[src/rtl/mdio_pkg.sv]
// Shared definitions for the Clause-22 MDIO master: FSM encoding, opcodes
// and frame field positions inside the 32-bit t_data word.
package mdio_pkg;

  typedef enum logic [1:0] {
    ST_IDLE  = 2'd0,
    ST_PRE   = 2'd1,
    ST_FRAME = 2'd2,
    ST_DONE  = 2'd3
  } mdio_state_e;

  localparam logic [1:0] OP_READ  = 2'b10;
  localparam logic [1:0] OP_WRITE = 2'b01;
  localparam logic [1:0] ST_C22   = 2'b01;

  // Frame field positions (bit 31 goes on the wire first)
  localparam int FRAME_BITS = 32;
  localparam int ST_MSB     = 31;
  localparam int OP_MSB     = 29;
  localparam int OP_LSB     = 28;
  localparam int PHYAD_MSB  = 27;
  localparam int REGAD_MSB  = 22;
  localparam logic [5:0] TA_MSB   = 6'd17;
  localparam logic [5:0] DATA_MSB = 6'd15;

  // Master drives the line for every bit except TA+DATA of a read.
  function automatic logic drives_bit(input logic [1:0] op, input logic [5:0] bit_idx);
    return !((op == OP_READ) && (bit_idx <= TA_MSB));
  endfunction

endpackage

[src/rtl/mdio_clk_div.sv]
// MDC generator: one bit period is MDC_DIV clk cycles, low half then high half.
// fall_en_o marks the final cycle of a period, so anything registered on it
// changes together with MDC falling. rise_en_o marks the first MDC-high cycle.
module mdio_clk_div #(
  parameter int MDC_DIV = 4
) (
  input  logic clk,
  input  logic reset,
  input  logic en_i,
  output logic mdc_o,
  output logic fall_en_o,
  output logic rise_en_o
);

  localparam int CW = (MDC_DIV > 2) ? $clog2(MDC_DIV) : 1;
  localparam logic [CW-1:0] HALF = CW'(MDC_DIV / 2);
  localparam logic [CW-1:0] LAST = CW'(MDC_DIV - 1);

  logic [CW-1:0] cnt_q;

  // Phase counter, parked at 0 whenever the master is not clocking a frame
  always_ff @(posedge clk) begin
    if (reset || !en_i)   cnt_q <= '0;
    else if (cnt_q == LAST) cnt_q <= '0;
    else                  cnt_q <= cnt_q + 1'b1;
  end

  assign mdc_o     = en_i && (cnt_q >= HALF);
  assign fall_en_o = en_i && (cnt_q == LAST);
  assign rise_en_o = en_i && (cnt_q == HALF);

endmodule

[src/rtl/mdio_master.sv]
// Clause-22 MDIO master: preamble of ones, then a 32-bit frame MSB first.
// Reads release the line for TA+DATA and shift PHY data in on MDC rising.
module mdio_master
  import mdio_pkg::*;
#(
  parameter int MDC_DIV      = 4,
  parameter int PREAMBLE_LEN = 32
) (
  input  logic        clk,
  input  logic        reset,
  input  logic        mdio_start,
  input  logic [31:0] t_data,
  input  logic        mdio_in,
  output logic        mdc,
  output logic        mdio_out,
  output logic        mdio_oe,
  output logic        mdio_done,
  output logic [15:0] rd_data,
  output logic        busy
);

  localparam int PW = (PREAMBLE_LEN > 1) ? $clog2(PREAMBLE_LEN) : 1;
  localparam logic [PW-1:0] PRE_LAST = PW'(PREAMBLE_LEN - 1);

  mdio_state_e   state_q;
  logic [31:0]   sh_q;
  logic [1:0]    op_q;
  logic [5:0]    bit_q;
  logic [PW-1:0] pre_q;
  logic          out_q, oe_q, done_q, busy_q;
  logic [15:0]   rd_q;
  logic          clk_en, fall_en, rise_en;

  assign clk_en = (state_q == ST_PRE) || (state_q == ST_FRAME);

  mdio_clk_div #(.MDC_DIV(MDC_DIV)) u_div (
    .clk       (clk),
    .reset     (reset),
    .en_i      (clk_en),
    .mdc_o     (mdc),
    .fall_en_o (fall_en),
    .rise_en_o (rise_en)
  );

  // Transaction FSM; all line outputs are registered and change on period ends
  always_ff @(posedge clk) begin
    if (reset) begin
      state_q <= ST_IDLE;
      sh_q    <= '0;
      op_q    <= '0;
      bit_q   <= '0;
      pre_q   <= '0;
      out_q   <= 1'b1;
      oe_q    <= 1'b0;
      done_q  <= 1'b0;
      busy_q  <= 1'b0;
      rd_q    <= '0;
    end else begin
      case (state_q)
        ST_IDLE: begin
          done_q <= 1'b0;
          if (mdio_start) begin
            sh_q    <= t_data;
            op_q    <= t_data[OP_MSB:OP_LSB];
            pre_q   <= '0;
            bit_q   <= '0;
            out_q   <= 1'b1;
            oe_q    <= 1'b1;
            busy_q  <= 1'b1;
            state_q <= ST_PRE;
          end
        end
        ST_PRE: begin
          if (fall_en) begin
            if (pre_q == PRE_LAST) begin
              state_q <= ST_FRAME;
              bit_q   <= 6'd31;
              out_q   <= sh_q[31];
              oe_q    <= 1'b1;
            end else begin
              pre_q <= pre_q + 1'b1;
            end
          end
        end
        ST_FRAME: begin
          if (rise_en && (op_q == OP_READ) && (bit_q <= DATA_MSB))
            rd_q <= {rd_q[14:0], mdio_in};
          if (fall_en) begin
            if (bit_q == 6'd0) begin
              state_q <= ST_DONE;
              done_q  <= 1'b1;
              oe_q    <= 1'b0;
              out_q   <= 1'b1;
            end else begin
              sh_q  <= {sh_q[30:0], 1'b0};
              out_q <= sh_q[30];
              bit_q <= bit_q - 6'd1;
              oe_q  <= drives_bit(op_q, bit_q - 6'd1);
            end
          end
        end
        ST_DONE: begin
          done_q  <= 1'b0;
          busy_q  <= 1'b0;
          state_q <= ST_IDLE;
        end
        default: state_q <= ST_IDLE;
      endcase
    end
  end

  assign mdio_out  = out_q;
  assign mdio_oe   = oe_q;
  assign mdio_done = done_q;
  assign busy      = busy_q;
  assign rd_data   = rd_q;

endmodule
[config.mk]
export PLATFORM = asap7
export DESIGN_NAME = mdio_master
export DESIGN_NICKNAME = d
export VERILOG_FILES = /design/src/rtl/mdio_pkg.sv /design/src/rtl/mdio_clk_div.sv /design/src/rtl/mdio_master.sv
export SDC_FILE = /design/constraint.sdc
export NUM_CORES = 1
export LEC_CHECK = 0
export BUFFER_PORTS_ARGS = -buffer_cell BUFx2_ASAP7_75t_R
export CAP_MARGIN = 25
export CORE_MARGIN = 2.5
export CORE_UTILIZATION = 58
export CORNER = BC
export DETAILED_ROUTE_END_ITERATION = 10
export PLACE_DENSITY = 0.82
export SYNTH_ARGS = -nofsm -noshare
export SYNTH_HDL_FRONTEND = slang
export SYNTH_SLANG_ARGS = --single-unit
[constraint.sdc]
# times in ps, capacitances in fF
create_clock -name clk -period 240 [get_ports clk]
set_input_delay 48 -clock clk [delete_from_list [all_inputs] [get_ports clk]]
set_output_delay 48 -clock clk [all_outputs]
set_load 0.5 [all_outputs]
==> reports/results.ini, run 1 <==
[floorplanning]
dieArea_um2=205
die_h_um=14.3
chipWidth_um=14.3
num_rows=33
coreArea_um2=82.3
num_io_pins=57
initial_core_util_pct=61.0

[sta]
fin_tns_setup_ps=0
hold_viol=0
skew_ps=3.93
relSlewSlack_pct=70.7
holdWs_ps=18.5
slew_violations=0
finalCriticalPeriod_ps=224
tightest_slew_ps=93.8
rsz0062_at_grt=no
setup_viol=0
period_share_pct=93.2
max_freq_mhz=4470

[global_route]
grt_first_pass_wirelength_um=1540
grt_pass1_vias=3147
overflow=0
gr-usage-all-layers_pct=5.60
grt_max_degree=50

[clocking]
cts-buffers-inserted=9
clkSinkCount=69
hold_buffers=0
clkSlewWorstSetupHoldPaths_ps=25
cts_tree=built
cts_buffer_depth=2
clockRootBuffer=BUFx2
clk_latency_ps=47
ctsHtreeMaxLevel=3

[flow_run]
cap_viol_max_count=0

[routing]
viasPerCell=7.14
first_iter_violations=72
dr.max_layer_used=M5
wl_m3_um=405
wl_per_cell_um=1.99
wl_m4_um=101
firstDrtPassIters=3
wirelength_um=945
wl_m2_um=382
vias=3400
drc=0
ant_nets=0

[worst_setup_path]
r2r_end=sh_q[5]
cp_max_fo=17
r2r-start=state_q[0]
cp_slowest_stage_delay_ps=45
critPathCaptureType=output pin
worstPathArrival_ps=176
cp_num_buf_inv=3
reg2reg_slack_ps=17
required_ps=192
cpLargestDelayFamily=buffers and inverters
slowest_stage=DFFHQNx1
path_class=flip-flop to output pin
crit_chain=INVx2 > NAND2x2 > BUFx6f > AOI21x1 > BUFx2
reg2regPathDepth=6
worstSetupStartpointType=flip-flop

[power]
peakVddDrop_v=0.00681
powerDensity_mw_per_mm2=16500
leakagePower_uw=0.0337

[final_layout]
area_delta_synth_final_pct=13.2
final_nets=442
drive_gt1_share_pct=42.7
design_area_um2=56.9
diodes=0
finish.utilization_pct=69.1

[min_path]
hold_path_class=primary input to flip-flop
hold_path_end=bit_q[3]
hp-start=reset
whs_path_depth=2

[place]
numPortBuffers=56
hpwl_um=652
dpl-instance-area_um2=54.5
gp_congestion=0.538

[logic_synthesis]
yosysTopAreaCell=DFFHQNx1
synth_top_area_share_pct=40.1
ys_seq_elements=69
yosysSeqAreaShare_pct=40.1
synthArstFlopShare_pct=0
avgSynthCellArea_um2=0.141
synth_area_leaders=DFFHQNx1, OA211x2, AOI211x1
synth-main-ff-cell=DFFHQNx1
yosys.cell_types.count=36
ys.warnings.count=1
netlist_area_um2=50.2
synthesis.nets=391
postSynthCellCount=355

[status]
status=complete, no violations

[synth_stat cells (3+ instances only)]
cell	number
DFFHQNx1	69
OA211x2	57
NAND2x1	53
AOI211x1	34
INVx1	33
BUFx2	19
AND3x1	8
AND2x2	7
OA21x2	7
NOR2x1	6
OR3x1	6
AO21x1	4
AOI21x1	4
BUFx4f	4
BUFx6f	4
OR2x2	4
OR4x1	4
AO32x1	3
OAI22x1	3
[logic make-up after synthesis]
kind of cell,share of synthesized area (%)
XOR/XNOR,0.958
AND/OR/NAND/NOR,19.1
buffers and inverters,8.30
AO/OA/AOI/OAI,31.6
flip-flops,40.1
[through the flow]
stage	setup slack [ps]	std cells	power (uW)
after floorplan	53.9	355	589
after global placement	32.6	456	609
after detailed placement	30.0	456	610
after CTS	0.486	473	937
after global routing	6.44	476	959
final	16.4	476	936
[worst reg2reg max path, stage by stage, from the launching register on]
cell and delay [ps]:
DFFHQNx2 49, BUFx3 18, BUFx3 19, AND3x4 26
OA22x2 40, OA211x2 47, AOI211x1 12
[flip-flops by register name, indices dropped and copies added, names as in the netlist]
| register | count |
|---|---|
| sh_q | 32 |
| rd_data | 16 |
| bit_q | 6 |
| pre_q | 5 |
| op_q | 2 |
| state_q | 2 |
| u_div.cnt_q | 2 |
| busy | 1 |
| mdio_done | 1 |
| mdio_oe | 1 |
| mdio_out | 1 |
[layout make-up]
class	count	area (um2)
Multi-Input combinational cell	222	25.9
Tap cell	66	1.92
Clock inverter	1	0.0729
Fill cell	439	25.4
Sequential cell	69	20.1
Clock buffer	14	1.79
Inverter	35	1.56
Timing Repair Buffer	69	5.45
[layout by cell type, fill, tap and decap left out, types with 6 or more instances in the layout]
cell and instances:
AND2x2 7, DFFHQNx1 68, BUFx3 9, INVx1 33
NOR2x1 6, OR3x1 6, AOI211x1 34, OA211x2 57
AND3x1 8, BUFx2 65, NAND2x1 53, OA21x2 7
[report_power, final]
part / switching [uW] / total (uW) / internal [uW]
Clock: 158 / 341 / 183
Sequential: 17.1 / 475 / 457
Combinational: 60.0 / 121 / 60.6
[layer usage]
metal | up-vias | track usage, %
M6 | 0 | 0
M7 | - | 0
M4 | 39 | 3.18
M5 | 0 | 2.53
M3 | 168 | 9.34
M2 | 1823 | 12.6
M1 | 1370 | -
[worst max path at each step]
stage | from | to | slack (ps) | cells past startpoint
after global routing | state_q[1] | mdc | 6 | 5
after global placement | state_q[0] | sh_q[3] | 33 | 4
after floorplan | bit_q[0] | sh_q[10] | 54 | 6
after detailed placement | state_q[0] | sh_q[5] | 30 | 4
after CTS | state_q[1] | mdc | 0.5 | 5
final | state_q[1] | mdc | 16 | 5
[timing repair]
action | CTS | global route
setup buffers | 2 | 3
resized for setup | 1 | 2
pin swaps | 0 | 1
endpoints found under the setup margin | 1 | 1
No activity file was read; power rests on OpenSTA's default activity.
==> run 2, diff against run 1 <==
--- a/config.mk
+++ b/config.mk
@@ -7,11 +7,14 @@
 export LEC_CHECK = 0
 export BUFFER_PORTS_ARGS = -buffer_cell BUFx2_ASAP7_75t_R
 export CAP_MARGIN = 25
+export CELL_PAD_IN_SITES_DETAIL_PLACEMENT = 0
+export CELL_PAD_IN_SITES_GLOBAL_PLACEMENT = 2
 export CORE_MARGIN = 2.5
-export CORE_UTILIZATION = 58
+export CORE_UTILIZATION = 38
 export CORNER = BC
 export DETAILED_ROUTE_END_ITERATION = 10
-export PLACE_DENSITY = 0.82
+export PLACE_DENSITY_LB_ADDON = 0.1
+export RECOVER_POWER = 50
 export SYNTH_ARGS = -nofsm -noshare
 export SYNTH_HDL_FRONTEND = slang
 export SYNTH_SLANG_ARGS = --single-unit
==> run 2 against run 1 <==
Die area grew 33%. Clock-buffer cell count grew 1. Clock skew shrank 1.2 ps. Worst setup slack lost 2.5 ps. First-iteration DRC count grew 13%. Via count shrank 1.1%. Largest cell class unchanged. Critical path type unchanged. Cell area shrank 0.18%. Highest routed layer unchanged. Maximum frequency shrank 1.1%. Critical path depth shrank 1. Utilization shrank 24 points. Critical endpoint unchanged. Sequential power is essentially flat.
==> reports/results.ini, run 2 (synthesis results as in run 1) <==
[clocking]
cts_tree=built
cts_setup_buffers=0
clockRootBuffer=BUFx4
clkSlewWorstSetupHoldPaths_ps=15
clk_latency_ps=47
cts_buffer_depth=2
ctsHtreeMaxLevel=3
cts-buffers-inserted=9
clkSinkCount=69

[power]
p_seq_share_pct=52.8
p_switching_uw=228
combPwrFrac_pct=13.1
internal_power_uw=677
clockPowerShare_pct=34.1
peakVddDrop_v=0.00387
netSwitchingFraction_pct=25.2
leakagePower_uw=0.0328
powerDensity_mw_per_mm2=15900

[sta]
slew_violations=0
hold_viol=0
tightest_slew_ps=118
rsz0062_at_grt=no
max_freq_mhz=4420
period_share_pct=94.2
fin_tns_setup_ps=0
setup_viol=0
skew_ps=2.74
finalCriticalPeriod_ps=226
relSlewSlack_pct=63.0

[min_path]
hold_path_class=primary input to flip-flop

[global_route]
gr-usage-all-layers_pct=4.66
grt_max_degree=41
grt_pass1_vias=3183
grt_first_pass_wirelength_um=1610
overflow=0

[final_layout]
area_delta_synth_final_pct=13.0
layout_commonest_cell=DFFHQNx1
final_cell_mix=DFFHQNx1, BUFx2, OA211x2
diodes=0
final_nets=440
largest_register_ff_count=32
drive_gt1_share_pct=41.7
design_area_um2=56.8
regMostFlops=sh_q

[routing]
viasPerCell=6.86
wirelength_um=1020
ant_nets=0
drc=0
wl_per_cell_um=2.08
first_iter_violations=81
vias=3362
firstDrtPassIters=3

[worst_setup_path]
crit_chain=NAND2x2 > BUFx6f > AOI21x1 > BUFx2
cp_num_buf_inv=2
cp.depth=4
r2r-start=u_div.cnt_q[0]
r2r_end=rd_data[5]
worstPathArrival_ps=178
cpLargestDelayFamily=flip-flops
cp_max_fo=32
reg2regPathDepth=6
cp_slowest_stage_delay_ps=62
path_class=flip-flop to output pin
critPathCaptureType=output pin
crit_start=state_q[0]
endpoint=mdc
reg2reg_slack_ps=17
slowest_stage=DFFHQNx2
worstSetupStartpointType=flip-flop
required_ps=192

[floorplanning]
coreArea_um2=127
initial_core_util_pct=39.6
num_io_pins=57
die_h_um=16.5
dieArea_um2=272
num_rows=41
chipWidth_um=16.5

[status]
status=complete, no violations

[place]
gp_congestion=0.512
numPortBuffers=56
hpwl_um=710
dpl-instance-area_um2=55.3

[flow_run]
cap_viol_max_count=0

-- run 2: power groups by stage --
stage / logic, uW / clock network, uW / registers, uW
after CTS: 120 / 315 / 478
after global placement: 120 / 0 / 493
after detailed placement: 120 / 0 / 492
final: 118 / 309 / 478
after global routing: 126 / 326 / 479
after floorplan: 102 / 0 / 487
-- run 2: how the worst min path moves through the flow --
stage,depth (start not counted),slack (ps),to,from
floorplan,1,38,sh_q[10],sh_q[10]
global placement,1,39,sh_q[29],sh_q[29]
detailed placement,1,39,sh_q[10],sh_q[10]
CTS,2,13,state_q[1],reset
global route,2,13,state_q[1],reset
finish,2,15,state_q[1],reset
-- run 2: metal layers --
metal / vias up / GRT usage (%) / wire (um)
M5: 0 / 1.54 / 44
M4: 40 / 3.20 / 111
M6: 0 / 0 / 0
M1: 1366 / - / -
M2: 1815 / 10.3 / 416
M3: 141 / 8.01 / 445
M7: - / 0 / 0
-- run 2: final cells by class --
| type | count | area [um2] |
|---|---|---|
| well taps | 82 | 2.39 |
| clock buffers | 15 | 1.65 |
| fillers | 674 | 70.0 |
| multi-input cells | 222 | 25.8 |
| repair buffers | 67 | 5.25 |
| inverters | 35 | 1.56 |
| flip-flops and latches | 69 | 20.1 |
-- run 2: stage by stage --
| stage | cells | hold WS, ps | utilization, % | setup slack (ps) | power, uW |
|---|---|---|---|---|---|
| CTS | 490 | 12.9 | 45.0 | 0.417 | 913 |
| floorplan | 355 | 38.2 | - | 53.9 | 589 |
| detailed placement | 475 | 39.5 | 43.7 | 22.1 | 612 |
| finish | 490 | 14.6 | 44.8 | 13.9 | 905 |
| global route | 490 | 12.6 | 44.8 | 5.59 | 930 |
| global placement | 475 | 39.2 | 43.7 | 22.3 | 612 |
-- run 2: repair_timing --
action                     in CTS  in global routing
gates resized for setup         0                  1
setup endpoints to repair       0                  1
hold buffers                    0                  0
